$ cat src/rtl/sm_test_mem_initiator_pkg.sv
// Shared memory-message encodings, message width helpers and initiator state type.
package sm_test_mem_initiator_pkg;

    localparam logic [2:0] c_mem_type_read  = 3'd0;
    localparam logic [2:0] c_mem_type_write = 3'd1;

    // Request: type[3] opaque[o] addr[a] len[2] data[d]
    function automatic int req_nbits(input int o, input int a, input int d);
        return 3 + o + a + 2 + d;
    endfunction

    // Response: type[3] opaque[o] test[2] len[2] data[d]
    function automatic int resp_nbits(input int o, input int d);
        return 3 + o + 2 + 2 + d;
    endfunction

    typedef enum logic [2:0] {
        S_IDLE,
        S_WRITE,
        S_WDRAIN,
        S_READ,
        S_RDRAIN,
        S_DONE
    } state_t;

endpackage

$ cat src/rtl/sm_test_mem_initiator_if.sv
// Single-port test-memory request/response channel; master is the requester side.
interface sm_test_mem_initiator_if #(
    parameter int p_opaque_nbits = 8,
    parameter int p_addr_nbits   = 32,
    parameter int p_data_nbits   = 32
);
    localparam int c_req_nbits  = sm_test_mem_initiator_pkg::req_nbits(p_opaque_nbits, p_addr_nbits, p_data_nbits);
    localparam int c_resp_nbits = sm_test_mem_initiator_pkg::resp_nbits(p_opaque_nbits, p_data_nbits);

    logic                    memreq_val;
    logic                    memreq_rdy;
    logic [c_req_nbits-1:0]  memreq_msg;
    logic                    memresp_val;
    logic                    memresp_rdy;
    logic [c_resp_nbits-1:0] memresp_msg;

    modport master (
        output memreq_val, memreq_msg, memresp_rdy,
        input  memreq_rdy, memresp_val, memresp_msg
    );

    modport slave (
        input  memreq_val, memreq_msg, memresp_rdy,
        output memreq_rdy, memresp_val, memresp_msg
    );

endinterface

$ cat src/rtl/sm_test_mem_initiator_msg.sv
// Packs request fields into a memory request message and splits a response message into fields.
// Latency: purely combinational. Backpressure: none; message is all-zero whenever req_val is low.
// Test bits of the response are not meaningful to the initiator and are left unread.
module sm_test_mem_initiator_msg
    import sm_test_mem_initiator_pkg::*;
#(
    parameter int p_opaque_nbits = 8,
    parameter int p_addr_nbits   = 32,
    parameter int p_data_nbits   = 32
) (
    input  logic                                                  req_val,
    input  logic                                                  req_write,
    input  logic [p_opaque_nbits-1:0]                             req_opaque,
    input  logic [p_addr_nbits-1:0]                               req_addr,
    input  logic [p_data_nbits-1:0]                               req_data,
    output logic [req_nbits(p_opaque_nbits, p_addr_nbits, p_data_nbits)-1:0] req_msg,
    input  logic [resp_nbits(p_opaque_nbits, p_data_nbits)-1:0]   resp_msg,
    output logic [2:0]                                            resp_type,
    output logic [p_opaque_nbits-1:0]                             resp_opaque,
    output logic [1:0]                                            resp_len,
    output logic [p_data_nbits-1:0]                               resp_data
);
    localparam int d = p_data_nbits;
    localparam int o = p_opaque_nbits;

    logic [2:0]   req_type;
    logic [d-1:0] req_data_f;

    assign req_type   = req_write ? c_mem_type_write : c_mem_type_read;
    assign req_data_f = req_write ? req_data : '0;
    assign req_msg    = req_val ? {req_type, req_opaque, req_addr, 2'b00, req_data_f} : '0;

    assign resp_data   = resp_msg[d-1:0];
    assign resp_len    = resp_msg[d+1:d];
    assign resp_opaque = resp_msg[d+4+o-1:d+4];
    assign resp_type   = resp_msg[d+o+6:d+o+4];

endmodule

$ cat src/rtl/sm_test_mem_initiator.sv
// Writes seed+i over a word range, drains, reads it back and counts response mismatches.
// Latency: first request the cycle after go; done the cycle after the last read response handshake.
// Backpressure: requests stall on memreq_rdy or the in-flight limit; responses always accepted out of reset.
module sm_test_mem_initiator
    import sm_test_mem_initiator_pkg::*;
#(
    parameter int p_opaque_nbits    = 8,
    parameter int p_addr_nbits      = 32,
    parameter int p_data_nbits      = 32,
    parameter int p_max_outstanding = 4
) (
    input  logic                     clk,
    input  logic                     reset,
    input  logic                     go,
    input  logic [p_addr_nbits-1:0]  base_addr,
    input  logic [15:0]              num_words,
    input  logic [p_data_nbits-1:0]  seed,
    sm_test_mem_initiator_if.master  mem,
    output logic                     busy,
    output logic                     done,
    output logic                     error,
    output logic [15:0]              err_count
);
    localparam int c_out_nbits  = $clog2(p_max_outstanding + 1);
    localparam int c_req_nbits  = req_nbits(p_opaque_nbits, p_addr_nbits, p_data_nbits);
    localparam int c_resp_nbits = resp_nbits(p_opaque_nbits, p_data_nbits);
    localparam logic [c_out_nbits-1:0]  c_max_out  = c_out_nbits'(p_max_outstanding);
    localparam logic [c_out_nbits-1:0]  c_out_one  = c_out_nbits'(1);
    localparam logic [p_addr_nbits-1:0] c_stride   = p_addr_nbits'(p_data_nbits / 8);
    localparam logic [p_data_nbits-1:0] c_data_one = p_data_nbits'(1);

    state_t                    state;
    logic [15:0]               nwords, idx, ridx;
    logic [c_out_nbits-1:0]    outstanding, out_next;
    logic [p_addr_nbits-1:0]   base_q, addr;
    logic [p_data_nbits-1:0]   seed_q, wdata, exp_data;

    logic                      req_hs, resp_hs, resp_ok, resp_stray, mismatch, err_inc;
    logic                      read_phase, last_req;
    logic [c_req_nbits-1:0]    req_msg;
    logic [c_resp_nbits-1:0]   resp_msg;
    logic [2:0]                resp_type;
    logic [p_opaque_nbits-1:0] resp_opaque;
    logic [1:0]                resp_len;
    logic [p_data_nbits-1:0]   resp_data;

    assign busy       = (state == S_WRITE) || (state == S_WDRAIN) || (state == S_READ) || (state == S_RDRAIN);
    assign done       = (state == S_DONE);
    assign error      = (err_count != 16'd0);
    assign read_phase = (state == S_READ) || (state == S_RDRAIN);

    assign mem.memreq_val  = ((state == S_WRITE) || (state == S_READ)) && (outstanding < c_max_out);
    assign mem.memreq_msg  = req_msg;
    assign mem.memresp_rdy = reset;
    assign resp_msg        = mem.memresp_msg;

    assign req_hs     = mem.memreq_val && mem.memreq_rdy;
    assign resp_hs    = mem.memresp_val && mem.memresp_rdy;
    // Anything outside an active phase, or with nothing in flight, is unsolicited.
    assign resp_ok    = resp_hs && busy && (outstanding != '0);
    assign resp_stray = resp_hs && !resp_ok;
    assign last_req   = req_hs && (idx == nwords - 16'd1);

    assign mismatch = (resp_type != (read_phase ? c_mem_type_read : c_mem_type_write))
                   || (resp_opaque != p_opaque_nbits'(ridx))
                   || (resp_len != 2'd0)
                   || (read_phase && (resp_data != exp_data));
    assign err_inc  = resp_stray || (resp_ok && mismatch);

    sm_test_mem_initiator_msg #(
        .p_opaque_nbits (p_opaque_nbits),
        .p_addr_nbits   (p_addr_nbits),
        .p_data_nbits   (p_data_nbits)
    ) u_msg (
        .req_val     (mem.memreq_val),
        .req_write   (state == S_WRITE),
        .req_opaque  (p_opaque_nbits'(idx)),
        .req_addr    (addr),
        .req_data    (wdata),
        .req_msg     (req_msg),
        .resp_msg    (resp_msg),
        .resp_type   (resp_type),
        .resp_opaque (resp_opaque),
        .resp_len    (resp_len),
        .resp_data   (resp_data)
    );

    always_comb begin
        out_next = outstanding;
        if (req_hs && !resp_ok)
            out_next = outstanding + c_out_one;
        else if (!req_hs && resp_ok)
            out_next = outstanding - c_out_one;
    end

    always_ff @(posedge clk or negedge reset) begin
        if (!reset) begin
            state       <= S_IDLE;
            nwords      <= '0;
            idx         <= '0;
            ridx        <= '0;
            outstanding <= '0;
            base_q      <= '0;
            addr        <= '0;
            seed_q      <= '0;
            wdata       <= '0;
            exp_data    <= '0;
            err_count   <= '0;
        end else begin
            outstanding <= out_next;
            if (err_inc && (err_count != 16'hFFFF))
                err_count <= err_count + 16'd1;
            if (resp_ok) begin
                ridx     <= ridx + 16'd1;
                exp_data <= exp_data + c_data_one;
            end
            if (req_hs) begin
                idx   <= idx + 16'd1;
                addr  <= addr + c_stride;
                wdata <= wdata + c_data_one;
            end
            case (state)
                S_IDLE, S_DONE: if (go) begin
                    nwords    <= num_words;
                    base_q    <= base_addr;
                    seed_q    <= seed;
                    idx       <= '0;
                    ridx      <= '0;
                    addr      <= base_addr;
                    wdata     <= seed;
                    exp_data  <= seed;
                    err_count <= {15'd0, err_inc};
                    state     <= (num_words == 16'd0) ? S_DONE : S_WRITE;
                end
                S_WRITE: if (last_req) begin
                    state <= S_WDRAIN;
                    idx   <= '0;
                    addr  <= base_q;
                end
                // Leave a drain on the very handshake that empties the pipe so done is one cycle late at most.
                S_WDRAIN: if (out_next == '0) begin
                    state    <= S_READ;
                    ridx     <= '0;
                    exp_data <= seed_q;
                end
                S_READ:   if (last_req) state <= S_RDRAIN;
                S_RDRAIN: if (out_next == '0) state <= S_DONE;
                default:  state <= S_IDLE;
            endcase
        end
    end

endmodule

$ cat src/flat_wrapper.sv
// flat-port wrapper written by rule: the top's interface ports become plain ports
module sm_test_mem_initiator_flat import sm_test_mem_initiator_pkg::*;
#(
    parameter int p_opaque_nbits    = 8,
    parameter int p_addr_nbits      = 32,
    parameter int p_data_nbits      = 32,
    parameter int p_max_outstanding = 4
)
  (clk, reset, go, base_addr, num_words, seed, busy, done, error, err_count, mem_memreq_val, mem_memreq_msg, mem_memresp_rdy, mem_memreq_rdy, mem_memresp_val, mem_memresp_msg);
  sm_test_mem_initiator_if #(.p_opaque_nbits(p_opaque_nbits), .p_addr_nbits(p_addr_nbits), .p_data_nbits(p_data_nbits)) mem_i ();
  input  logic clk;
  input  logic reset;
  input  logic go;
  input  logic [p_addr_nbits-1:0] base_addr;
  input  logic [15:0] num_words;
  input  logic [p_data_nbits-1:0] seed;
  output logic busy;
  output logic done;
  output logic error;
  output logic [15:0] err_count;
  output wire logic [$bits(mem_i.memreq_val)-1:0] mem_memreq_val;
  output wire logic [$bits(mem_i.memreq_msg)-1:0] mem_memreq_msg;
  output wire logic [$bits(mem_i.memresp_rdy)-1:0] mem_memresp_rdy;
  input wire logic [$bits(mem_i.memreq_rdy)-1:0] mem_memreq_rdy;
  input wire logic [$bits(mem_i.memresp_val)-1:0] mem_memresp_val;
  input wire logic [$bits(mem_i.memresp_msg)-1:0] mem_memresp_msg;
  assign mem_memreq_val = mem_i.memreq_val;
  assign mem_memreq_msg = mem_i.memreq_msg;
  assign mem_memresp_rdy = mem_i.memresp_rdy;
  assign mem_i.memreq_rdy = mem_memreq_rdy;
  assign mem_i.memresp_val = mem_memresp_val;
  assign mem_i.memresp_msg = mem_memresp_msg;
  sm_test_mem_initiator #(.p_opaque_nbits(p_opaque_nbits), .p_addr_nbits(p_addr_nbits), .p_data_nbits(p_data_nbits), .p_max_outstanding(p_max_outstanding)) u_core (.clk(clk), .reset(reset), .go(go), .base_addr(base_addr), .num_words(num_words), .seed(seed), .mem(mem_i), .busy(busy), .done(done), .error(error), .err_count(err_count));
endmodule
$ cat config.mk
export PLATFORM = asap7
export DESIGN_NAME = sm_test_mem_initiator_flat
export DESIGN_NICKNAME = d
export VERILOG_FILES = /design/src/rtl/sm_test_mem_initiator_pkg.sv /design/src/rtl/sm_test_mem_initiator_if.sv /design/src/rtl/sm_test_mem_initiator_msg.sv /design/src/rtl/sm_test_mem_initiator.sv /design/src/flat_wrapper.sv
export SDC_FILE = /design/constraint.sdc
export NUM_CORES = 1
export LEC_CHECK = 0
export BUFFER_PORTS_ARGS = -buffer_cell BUFx2_ASAP7_75t_R
export CORE_MARGIN = 2
export CORE_UTILIZATION = 41
export CORNER = BC
export CTS_BUF_LIST = BUFx8_ASAP7_75t_R
export CTS_CLUSTER_SIZE = 30
export DETAILED_ROUTE_END_ITERATION = 12
export PLACE_DENSITY_LB_ADDON = 0.12
export SLEW_MARGIN = 20
export SYNTH_ARGS = -nofsm -noshare
export SYNTH_HDL_FRONTEND = slang
export SYNTH_HIERARCHICAL = 1
export SYNTH_MINIMUM_KEEP_SIZE = 0
export SYNTH_SLANG_ARGS = --single-unit
$ cat constraint.sdc
# times in ps, capacitances in fF
create_clock -name clk -period 540 [get_ports clk]
set_input_delay 54 -clock clk [delete_from_list [all_inputs] [get_ports clk]]
set_output_delay 54 -clock clk [all_outputs]
set_load 2 [all_outputs]
# --- Word level (Yosys, flattened, before mapping) ---
# Index checks and enable logic that the tools add are counted.
op_classes:
  add_sub_neg: 9
  reduce_logical: 32
  muxes: 35
  magnitude_cmp: 1
  eq_ne: 15
ops:
  columns: ["op", "n"]
  rows:
  - ["32-bit 2-to-1 mux", 10]
  - ["16-bit 2-to-1 mux", 9]
  - ["32-bit one-hot mux with 2 select lines", 2]
  - ["77-bit 2-to-1 mux", 1]
  - ["32-bit by 1-bit adder with 32-bit output, second input constant", 2]
  - ["16-bit one-hot mux with 2 select lines", 2]
  - ["16-bit by 1-bit adder with 16-bit output, second input constant", 3]
  - ["32-bit by 3-bit adder with 32-bit output, second input constant", 1]
  - ["32-bit != test", 1]
  - ["3-bit 2-to-1 mux", 8]
  - ["16-bit equality test", 1]
  - ["16-bit zero test", 1]
  - ["16-bit != test, second input constant", 1]
  - ["16-bit nonzero test", 1]
  - ["16-bit by 1-bit subtractor with 16-bit output, second input constant", 1]
  - ["3-bit one-hot mux with 5 select lines", 1]
  - ["1-bit logical AND", 12]
  - ["1-bit logical OR", 9]
  - ["8-bit != test", 1]
  - ["3-bit by 2-bit equality test with 1-bit output, second input constant", 2]
  - ["3-bit equality test, second input constant", 2]
  - ["3-bit zero test", 2]
  - ["2-bit != test, second input constant", 3]
  - ["5-bit AND reduction", 1]
  - ["12 further kinds", 15]
totals:
  regBits: 230
  word_cells: 103
  out_inout_bits: 98
  input_bits: 132

# --- Longest topological paths before layout ---
# Gate-level depths: netlist (run 1).
logic_depth:
  word_depth: 13
  depth_mapped: 11
  ltp_nobuf: 8

# --- By module ---
# The synthesis (run 1) kept the hierarchy.
by_module_without_submodules:
  columns: ["module", "area_per_inst_um2", "seq_area_each_um2", "instances", "cells_each"]
  rows:
  - ["sm_test_mem_initiator", 188.738, 84.156, 1, 1310]
  - ["sm_test_mem_initiator_msg", 15.280, 0.000, 1, 134]

# --- Worst setup path before layout (run 1) ---
# No wires, ideal clock.
synth_path:
  kind: "flip-flop to flip-flop"
  from: "register u_core.wdata[6]"
  to: "register u_core.wdata[30]"
  synth_period_minus_slack_ps: 312.8
  n_path_buf: 1
  arrival_ps: 298.2
  path_stages_with_launch: 10
  t_required_ps: 525.4
  slack_ps: 227.2
  setup_time_ps: 14.6
  path_cell_list: "DFFASRHQNx1 > OR4x1 > OR5x1 > OR4x1 > OR5x1 > BUFx3 > OR4x2 > OR3x1 > XNOR2x1 > AO21x2"
synth_via:
  elab_chain_cells: 4
synth_rtl:
  columns: ["element", "line", "source"]
  rows:
  - ["start: declaration", "sm_test_mem_initiator.sv:36", "logic [p_data_nbits-1:0] seed_q, wdata, exp_data;"]
  - ["start signal: assignment", "sm_test_mem_initiator.sv:120", "wdata <= wdata + c_data_one;"]
  - ["32-bit by 1-bit adder with 32-bit output (*)", "sm_test_mem_initiator.sv:120", null]
  - ["32-bit 2-to-1 mux (*)", "sm_test_mem_initiator.sv:117", "if (req_hs) begin"]
  - ["32-bit 2-to-1 mux", "sm_test_mem_initiator.sv:123", "S_IDLE, S_DONE: if (go) begin"]
  - ["32-bit 2-to-1 mux (*)", "sm_test_mem_initiator.sv:122", "case (state)"]
# Mark *: on every way between the ends. The rest lies on a longest branch, timed or not.
# A chain may end at the register's enable or synchronous reset.

# --- Final worst setup path (run 1) ---
layout_path:
  from: "register u_core.state[0]"
  to: "output mem_memreq_msg[18]"
layout_via:
  elab_chain_cells: 4
  elab_cells_between_ends: 6
  classes_between: "eq/ne: 2; mux: 2; reduce/logical: 2"
layout_rtl:
  columns: ["element", "line", "source"]
  rows:
  - ["start: declaration", "sm_test_mem_initiator.sv:32", "state_t state;"]
  - ["start signal: assignment", "sm_test_mem_initiator.sv:133", "state <= (num_words == 16'd0) ? S_DONE : S_WRITE;"]
  - ["3-bit by 1-bit equality test with 1-bit output or 3-bit by 2-bit equality test with 1-bit output (tied branches)", "sm_test_mem_initiator.sv:52, sm_test_mem_initiator.sv:76", null]
  - ["1-bit logical OR", "sm_test_mem_initiator.sv:52", "assign mem.memreq_val = ((state == S_WRITE) || (state == S_READ)) && (outstanding < c_max_out);"]
  - ["1-bit logical AND", "sm_test_mem_initiator.sv:52", null]
  - ["77-bit 2-to-1 mux (*)", "sm_test_mem_initiator_msg.sv:31", "assign req_msg = req_val ? {req_type, req_opaque, req_addr, 2'b00, req_data_f} : '0;"]
  - ["end: declaration", "flat_wrapper.sv:22", "output wire logic [$bits(mem_i.memreq_msg)-1:0] mem_memreq_msg;"]
# Marks and branches as above.

==> results of run 1 <==
-- area by class of cell --
type                            count  area [um2]
Sequential cell                   222        84.2
Clock inverter                     14       0.612
Inverter                          165        7.22
Tie cell                          226        9.89
Multi-Input combinational cell    932         103
Timing Repair Buffer              246        19.0
Tap cell                          164        4.78
Clock buffer                       36        6.30
Fill cell                        2658         258
-- report_power, final --
part / switching, uW / leakage (uW) / internal (uW) / total (uW)
Clock: 227 / 0.00571 / 304 / 531
Combinational: 320 / 0.0959 / 469 / 789
Sequential: 157 / 0.0254 / 678 / 835
Total: 704 / 0.127 / 1450 / 2160
-- state kept, by name, indices dropped and copies added, names as in the netlist --
register / count
u_core/addr: 32
u_core/base_q: 32
u_core/err_count: 16
u_core/exp_data: 32
u_core/idx: 16
u_core/nwords: 16
u_core/outstanding: 3
u_core/ridx: 8
u_core/seed_q: 32
u_core/state: 3
u_core/wdata: 32
-- what timing repair did --
action / in CTS / in global routing
setup endpoints to repair: 0 / 0
endpoints found under the hold margin: 12 / 2
hold buffers: 12 / 1
-- worst paths after layout --
path,endpoint,startpoint,cells past startpoint
max,mem_memreq_msg[18],u_core/state[0],5
min,u_core/wdata[0],seed[0],2
max reg2reg,u_core/addr[0],u_core/nwords[0],9
min reg2reg,u_core/err_count[5],u_core/err_count[5],1
max in group asynchronous,u_core/addr[27],reset,3
min in group asynchronous,u_core/base_q[13],reset,2
-- per-stage QoR --
stage / area [um2] / worst slack, ps
global placement: 226 / 132
floorplan: 214 / 227
global route: 234 / 101
detailed placement: 226 / 128
CTS: 233 / 121
finish: 234 / 113
-- synthesized netlist by cell type (3+ instances only) --
master and count:
DFFASRHQNx1 222, INVx1 165, AND2x2 131, AO21x1 130, BUFx2 108, OR3x1 100, AND3x1 98, XNOR2x2 72
XOR2x2 68, NOR2x1 36, OAI21x1 35, AO221x1 34, OR4x1 34, NAND2x1 31, AND3x4 29, OR5x1 26
OR2x2 24, AND4x1 20, OA211x2 12, AND5x1 11, OA21x2 8, BUFx3 6, XNOR2x1 6, BUFx6f 5
AOI21x1 4, BUFx12f 4, NOR3x1 4, AO21x2 3
-- per-layer routing --
metal  GRT usage (%)  vias to the layer above  routed length, um
M3              15.6                      802               2220
M5              2.53                        0                240
M4              2.70                      171                459
M6                 0                        0                  0
M2              20.1                     8254               2030
M7                 0                        -                  0
M1                 -                     5364                  -
-- cells by family (layout without fill, tap and decap cells) --
logic type | count (synthesis) | in the layout
adders and majority gates | 2 | 2
xor gates and xnor gates | 146 | 146
other | 2 | 226
AOI/OAI and AO/OA | 236 | 236
DFF | 222 | 222
and+or+nand+nor | 548 | 548
buffers and inverters | 288 | 461
==> impl_metrics.toml, run 1 <==
[timing]
grt_setup_unrepaired = "no"
finalHoldViolCount = 0
setup_viol = 0
tightestPinTransition_ps = 241
skew_ps = 5.01
slew_headroom_pct = 24.7
min_period_ps = 427
finalSetupTns_ps = 0
whs_ps = 6.68
drv_slew = 0
finalCritPeriodShare_pct = 79.0
fmax_mhz = 2340

[clocking]
cts_max_level = 1
path_clk_slew_ps = 11
clock_latency_ps = 65
cts_max_path_buffers = 3
postCtsSetupBuffers = 0
cts_root_buffer = "BUFx8"
numCtsBuffers = 28
cts_sinks = 222
cts_resized = 0
cts_tree = "built"

[yosys]
ys_seq_area_share_pct = 41.2
yosys.area_share.adder_pct = 0.129
synth_seq_cells = 222
synth_xor_area_share_pct = 11.5
synth-compound-area-share_pct = 12.2
syn_inst = 1444
syn_area_per_cell_um2 = 0.141
yosysTopAreaCellShare_pct = 41.2
synthArstFlopShare_pct = 100
yosys.area_share.simple_pct = 26.3
yosys.cell_types.count = 41
synth_flop_cell = "DFFASRHQNx1"
synth_comb_area_leader = "simple AND/OR/NAND/NOR gates"
yosys_warnings = 34
syn_area_um2 = 204
yosysTopAreaCell = "DFFASRHQNx1"
synth_top_cells_by_area = "DFFASRHQNx1 41%, XNOR2x2 5.7%, AND2x2 5.6%"

[die]
start_util_pct = 41.4
die_w_um = 26.3
die_area_um2 = 692
num_rows = 82
dieHeight_um = 26.3
core-area_um2 = 493
ios = 230

[pwr]
power_uw = 2160
ir_worst_vdd_uv = 3060
p_per_area_nw_per_um2 = 9200
p_leak_uw = 0.127

[setup_path]
cp_num_buf_inv = 3
crit_required_ps = 486
crit_path_end_kind = "output port"
cp_cell_sequence = "INVx1, AND3x2, BUFx3, AND3x4, BUFx2"
setup.worst_path.start_class = "register"
cpMaxStageDelayCell = "DFFASRHQNx1"
rrSetupSlack_ps = 124
max_stage_delay_ps = 70
cp_max_fo = 57
arrival_ps = 373
critical_path.top_delay_family = "buffers and inverters"
crit_type = "register to output port"

[final_layout]
final_common_cell = "BUFx2"
layout_common_cells = "235 x BUFx2, 222 x DFFASRHQNx1, 222 x TIEHIx1, 179 x INVx1, 131 x AND2x2"
antenna_cells = 0
area_delta_synth_final_pct = 14.9
nets = 1953
final_util_pct = 47.6
fin_cells = 2005
drive_gt1_share_pct = 34.8

[detailed_routing]
drc = 0
postRouteAntennaNets = 0
drt_iter0_markers = 428
dr.pass1.iters = 4
routed_wl_um = 4950
viasPerCell = 7.28
wire_per_inst_um = 2.47
vias = 14591

[outcome]
status = "completed"

[global_route]
globalRoute.totalOverflow = 0
grt_start_max_net_pins = 107
track_usage_pct = 8.33
grt_pass1_vias = 13196
grt_pass1_wl_um = 7500

[placed_design]
dpl.hpwl_um = 3540
dp.cells = 1939
port_buffers = 223
place.gp.congestion = 0.564

[hold_path]
hp-class = "primary input to register"

[job]
maxCapViolCount = 0
Power figures use the tool's default switching activity.
==> run 2: changes to the inputs <==
==> constraint.sdc (replaced) <==
# times in ps, capacitances in fF
create_clock -name clk -period 366 [get_ports clk]
set_input_delay 36.6 -clock clk [delete_from_list [all_inputs] [get_ports clk]]
set_output_delay 36.6 -clock clk [all_outputs]
set_load 2 [all_outputs]
==> run 2 against run 1 <==
  * The flow now finishes with violations (slew limit)
  * Power grew 51%
  * Count of clock-buffer cells in the layout is 4 higher
  * Design area increased by 3.1%
  * First-iteration DRC count decreased by 5.4%
==> impl_metrics.toml, run 2 (synthesis results as in run 1) <==
[global_route]
grt_pass1_vias = 13597
grt_pass1_wl_um = 7630
globalRoute.totalOverflow = 0
grt_start_max_net_pins = 104
track_usage_pct = 8.42

[placed_design]
place.gp.congestion = 0.558
dpl.hpwl_um = 3640
port_buffers = 223
placed_area_um2 = 227
place_ws_ps = 36.9

[final_layout]
nets = 2049
area_delta_synth_final_pct = 18.5
fin_area_um2 = 242
drive_gt1_share_pct = 38.4
final_common_cell = "BUFx2"
nFillCells = 2607
layout_common_cells = "315 x BUFx2, 222 x DFFASRHQNx1, 222 x TIEHIx1, 172 x INVx1, 131 x AND2x2"
antenna_cells = 0

[clocking]
cts_sinks = 222
cts_resized = 0
numCtsBuffers = 29
cts_root_buffer = "BUFx8"
cts_max_path_buffers = 3
path_clk_slew_ps = 12
cts_max_level = 1
cts_tree = "built"
clock_latency_ps = 64

[timing]
slew_headroom_pct = -1.56
skew_ps = 4.26
min_period_ps = 343
finalHoldViolCount = 0
tightestPinTransition_ps = 325
fin_ws_ps = 23.0
drv_slew = 24
setup_viol = 0
grt_setup_unrepaired = "no"
finalSetupTns_ps = 0
fmax_mhz = 2920
finalCritPeriodShare_pct = 93.7

[outcome]
status = "finished, violations left"
failed_checks = "slew limit"

[pwr]
p_per_area_nw_per_um2 = 13400
power_uw = 3250
p_leak_uw = 0.132
ir_worst_vdd_uv = 3730

[detailed_routing]
vias = 14940
drc = 0
drt_iter0_markers = 405
m2_length_um = 2080
wire_per_inst_um = 2.38
viasPerCell = 7.10
postRouteAntennaNets = 0
dr.pass1.iters = 4
topRoutingLayerUsed = "M5"
routed-wl-m4_um = 392
routed_wl_um = 5010
wl_m3_um = 2340

[setup_path]
r2r-start = "u_core/nwords[0]"
worstRegToRegCells = 8
cpMostUsedCell = "BUFx3"
r2r_end = "u_core/addr[13]"
cp_cell_sequence = "BUFx3, INVx1, AND3x2, BUFx3, AND3x4, BUFx2"
crit_path_end_kind = "output port"
setup.worst_path.start_class = "register"
rrSetupSlack_ps = 30
crit_type = "register to output port"
crit_required_ps = 329
max_stage_delay_ps = 58
cpMaxStageDelayCell = "DFFASRHQNx1"
cp_max_fo = 20
arrival_ps = 306

[die]
start_util_pct = 41.4
ios = 230
die_w_um = 26.3
die_area_um2 = 692
core-area_um2 = 493
dieHeight_um = 26.3
num_rows = 82

[hold_path]
min_from = "seed[28]"
whs_path_depth = 3
min_to = "u_core/seed_q[28]"
hp-class = "primary input to register"

[job]
maxCapViolCount = 0
[run 2: cell count changes in the layout (fill, tap and decap cells not counted)]
cell,before,now
BUFx12f,1,0
BUFx16f,2,0
BUFx2,235,315
BUFx3,3,21
BUFx8,36,40
INVx1,179,172
INVx2,0,5
INVx5,0,1
[run 2: timing repair]
item,in CTS,in global routing
endpoints found under the hold margin,140,1
setup buffers,0,0
hold buffers,92,1
[run 2: worst max-delay path by stage]
stage                          startpoint                 end  slack, ps  cells after the start
after floorplan           u_core/wdata[6]    u_core/wdata[30]         53                      9
after global placement    u_core/wdata[6]    u_core/wdata[30]         37                      8
after detailed placement  u_core/wdata[6]    u_core/wdata[26]         37                      8
after CTS                 u_core/state[0]  mem_memreq_msg[28]         19                      6
after global routing      u_core/state[0]  mem_memreq_msg[23]         10                      6
final                     u_core/state[0]  mem_memreq_msg[27]         23                      6
[run 2: area by class of cell]
cell class / count / area [um2] / area share, %
Tie cell: 226 / 9.89 / 4.09
Inverter: 165 / 7.22 / 2.99
Clock inverter: 13 / 0.700 / 0.290
Clock buffer: 40 / 7.00 / 2.90
Sequential cell: 222 / 84.2 / 34.8
Tap cell: 164 / 4.78 / 1.98
Multi-Input combinational cell: 932 / 103 / 42.4
Timing Repair Buffer: 341 / 25.5 / 10.5
[run 2: metrics by stage]
stage / instances / util, % / hold slack [ps]
3_5_place_dp: 1957 / 46.1 / 47.3
3_3_place_gp: 1957 / 46.1 / 46.6
4_1_cts: 2102 / 49.1 / 0.129
2_1_floorplan: 1668 / - / 19.7
6_report: 2103 / 49.1 / 4.13
5_1_grt: 2103 / 49.1 / 0.665
[run 2: where the power goes]
part / switching (uW) / internal [uW] / total (uW)
registers: 230 / 1000 / 1230
clock network: 351 / 500 / 851
logic: 480 / 687 / 1170
[run 2: per-layer routing]
| layer | up-vias | GRT usage, % |
|---|---|---|
| M7 | - | 0 |
| M2 | 8443 | 20.4 |
| M3 | 776 | 16.4 |
| M4 | 160 | 2.33 |
| M1 | 5561 | - |
| M6 | 0 | 0 |
| M5 | 0 | 2.08 |
[run 2: worst max-delay path, delay by kind of cell (launching register included)]
kind | cells | cell delay [ps]
and+or+nand+nor | 2 | 74
buffers and inverters | 4 | 101
DFF | 1 | 58
==> run 3: changes to the inputs <==
--- a/config.mk
+++ b/config.mk
@@ -6,6 +6,7 @@
 export NUM_CORES = 1
 export LEC_CHECK = 0
 export BUFFER_PORTS_ARGS = -buffer_cell BUFx2_ASAP7_75t_R
+export CORE_ASPECT_RATIO = 0.5
 export CORE_MARGIN = 2
 export CORE_UTILIZATION = 41
 export CORNER = BC
@@ -16,6 +17,4 @@
 export SLEW_MARGIN = 20
 export SYNTH_ARGS = -nofsm -noshare
 export SYNTH_HDL_FRONTEND = slang
-export SYNTH_HIERARCHICAL = 1
-export SYNTH_MINIMUM_KEEP_SIZE = 0
 export SYNTH_SLANG_ARGS = --single-unit
==> run 3 against run 2 <==
  * The run now ends clean
  * Critical path depth grew 2
  * Fmax up 1.2%
  * Count of clock-buffer cells in the layout decreased by 4
  * Largest cell class unchanged
  * Synthesized cell count is 11% lower
  * Area after synthesis down 6.5%
  * Non-clock buffer count up 9
  * Largest power group unchanged
  * Sequential power decreased by 8%
  * Clock skew decreased by 0.15 ps
  * Critical endpoint is now u_core.addr[29]
  * Clock power shrank 8.9%
  * Power shrank 14%
==> impl_metrics.toml, run 3 <==
[global_route]
track_usage_pct = 8.33
grt_pass1_wl_um = 7210
grt_start_max_net_pins = 96
globalRoute.totalOverflow = 0
grt_pass1_vias = 13342

[yosys]
synthArstFlopShare_pct = 100
syn_inst = 1283
synth_top_cells_by_area = "DFFASRHQNx1 44%, XOR2x2 9.8%, AO21x1 6.0%"
synth_common_cells = "222 x DFFASRHQNx1, 131 x AO21x1, 117 x XOR2x2"
ys_seq_area_share_pct = 44.1
yosysTopAreaCell = "DFFASRHQNx1"
synth_seq_cells = 222
syn_area_per_cell_um2 = 0.149
yosys.cell_types.count = 34
yosysMostFrequentCell = "DFFASRHQNx1"
yosys_warnings = 1
yosysTopAreaCellShare_pct = 44.1
syn_area_um2 = 191
synth_flop_cell = "DFFASRHQNx1"

[detailed_routing]
m2_length_um = 1720
drt_iter0_markers = 369
drc = 0
vias = 14372
postRouteAntennaNets = 0
dr.pass1.iters = 4
wl_m3_um = 2420
wire_per_inst_um = 2.43
viasPerCell = 7.31
routed_wl_um = 4780
routed-wl-m4_um = 360

[timing]
tightestPinTransition_ps = 232
slew_headroom_pct = 27.5
finalSetupTns_ps = 0
min_period_ps = 339
fmax_mhz = 2950
skew_ps = 4.11
grt_setup_unrepaired = "no"
finalHoldViolCount = 0
finalCritPeriodShare_pct = 92.6
drv_slew = 0
setup_viol = 0
whs_ps = 3.53

[final_layout]
final_common_cell = "BUFx2"
fin_cells = 1965
nFillCells = 2390
nets = 1945
drive_gt1_share_pct = 37.8
layout_common_cells = "320 x BUFx2, 222 x DFFASRHQNx1, 222 x TIEHIx1, 131 x AO21x1, 117 x XOR2x2"
antenna_cells = 0
final_util_pct = 51.4
area_delta_synth_final_pct = 21.7

[setup_path]
crit_required_ps = 415
cp_max_fo = 5
crit_path_end_kind = "register"
setup.worst_path.start_class = "register"
arrival_ps = 388
crit_type = "register to register"

[placed_design]
port_buffers = 223
dp.cells = 1826
dpl.hpwl_um = 3580
place.gp.congestion = 0.570

[pwr]
switching_share_pct = 32.5
p_per_area_nw_per_um2 = 12000
pwr-share-seq_pct = 40.6
intPower_uw = 1890
p_comb_share_pct = 31.7
p_leak_uw = 0.127
ir_worst_vdd_uv = 4340
p_clk_share_pct = 27.7
power_uw = 2790
p_sw_uw = 907

[die]
start_util_pct = 42.3
die_area_um2 = 664
dieHeight_um = 19.3
ios = 230
die_w_um = 34.5
core-area_um2 = 451
num_rows = 55

[clocking]
cts_sinks = 222
clock_latency_ps = 64
cts_max_path_buffers = 3
numCtsBuffers = 25
cts_tree = "built"
cts_max_level = 1
path_clk_slew_ps = 14
cts_root_buffer = "BUFx8"

[job]
maxCapViolCount = 0

[hold_path]
hp-class = "primary input to register"

[outcome]
status = "completed"
## run 3: stage by stage
stage | setup WS [ps] | cell area (um2)
CTS | 28.5 | 232
floorplan | 43.1 | 201
detailed placement | 31.9 | 218
global placement | 36.8 | 218
global route | 20.5 | 232
finish | 27.2 | 232
## run 3: cell type report
type | instances | area [um2] | area share (%)
clock buffers | 36 | 6.30 | 2.71
tie cells | 226 | 9.89 | 4.26
multi-input cells | 894 | 97.3 | 41.9
flip-flops and latches | 222 | 84.2 | 36.2
clock inverters | 5 | 0.248 | 0.107
inverters | 94 | 4.11 | 1.77
repair buffers | 350 | 26.1 | 11.3
well taps | 138 | 4.02 | 1.73
## run 3: power groups by stage
stage	combinational [uW]	clock (uW)	sequential, uW
after floorplan	712	0	1100
after global placement	857	0	1140
after detailed placement	863	0	1150
after CTS	889	783	1130
after global routing	925	815	1150
final	885	775	1130
## run 3: cells by family (layout without fill, tap and decap cells)
logic type	count (synthesis)	count (layout)	synth area share (%)
and+or+nand+nor	485	485	23.6
AOI/OAI and AO/OA	268	268	15.5
DFF	222	222	44.1
xor gates and xnor gates	140	140	11.8
other	2	226	0.0459
adders and majority gates	1	1	0.0688
buffers and inverters	165	485	4.91
## run 3: critical path: stages, from the launching register on
cell and delay [ps]:
DFFASRHQNx1 52, OR2x2 23, OR5x1 42, OR5x1 45, OR5x1 51, OR5x1 42
OR3x1 25, XOR2x2 25, AO221x1 17
## run 3: timing repair
action	CTS	global route
hold endpoints to repair	157	2
hold buffers	96	2
setup buffers	0	0
gates resized for setup	0	0
## run 3: worst paths after layout
| path | slack, ps | start | to | depth (start not counted) |
|---|---|---|---|---|
| setup / recovery | 27 | u_core.addr[2] | u_core.addr[29] | 8 |
| hold / removal | 4 | seed[4] | u_core.exp_data[4] | 3 |
| setup reg to reg | 27 | u_core.addr[2] | u_core.addr[29] | 8 |
| hold reg to reg | 41 | u_core.base_q[22] | u_core.base_q[22] | 1 |
| max in group asynchronous | 197 | reset | u_core.exp_data[13] | 4 |
| min in group asynchronous | 16 | reset | u_core.base_q[6] | 2 |
## run 3: metal layers
metal	GRT usage (%)	up-vias	share of wire, %
M7	0	-	0
M6	0	0	0
M5	2.57	0	5.8
M4	1.92	239	7.5
M3	17.9	851	51
M2	18.0	8008	36
M1	-	5274	-
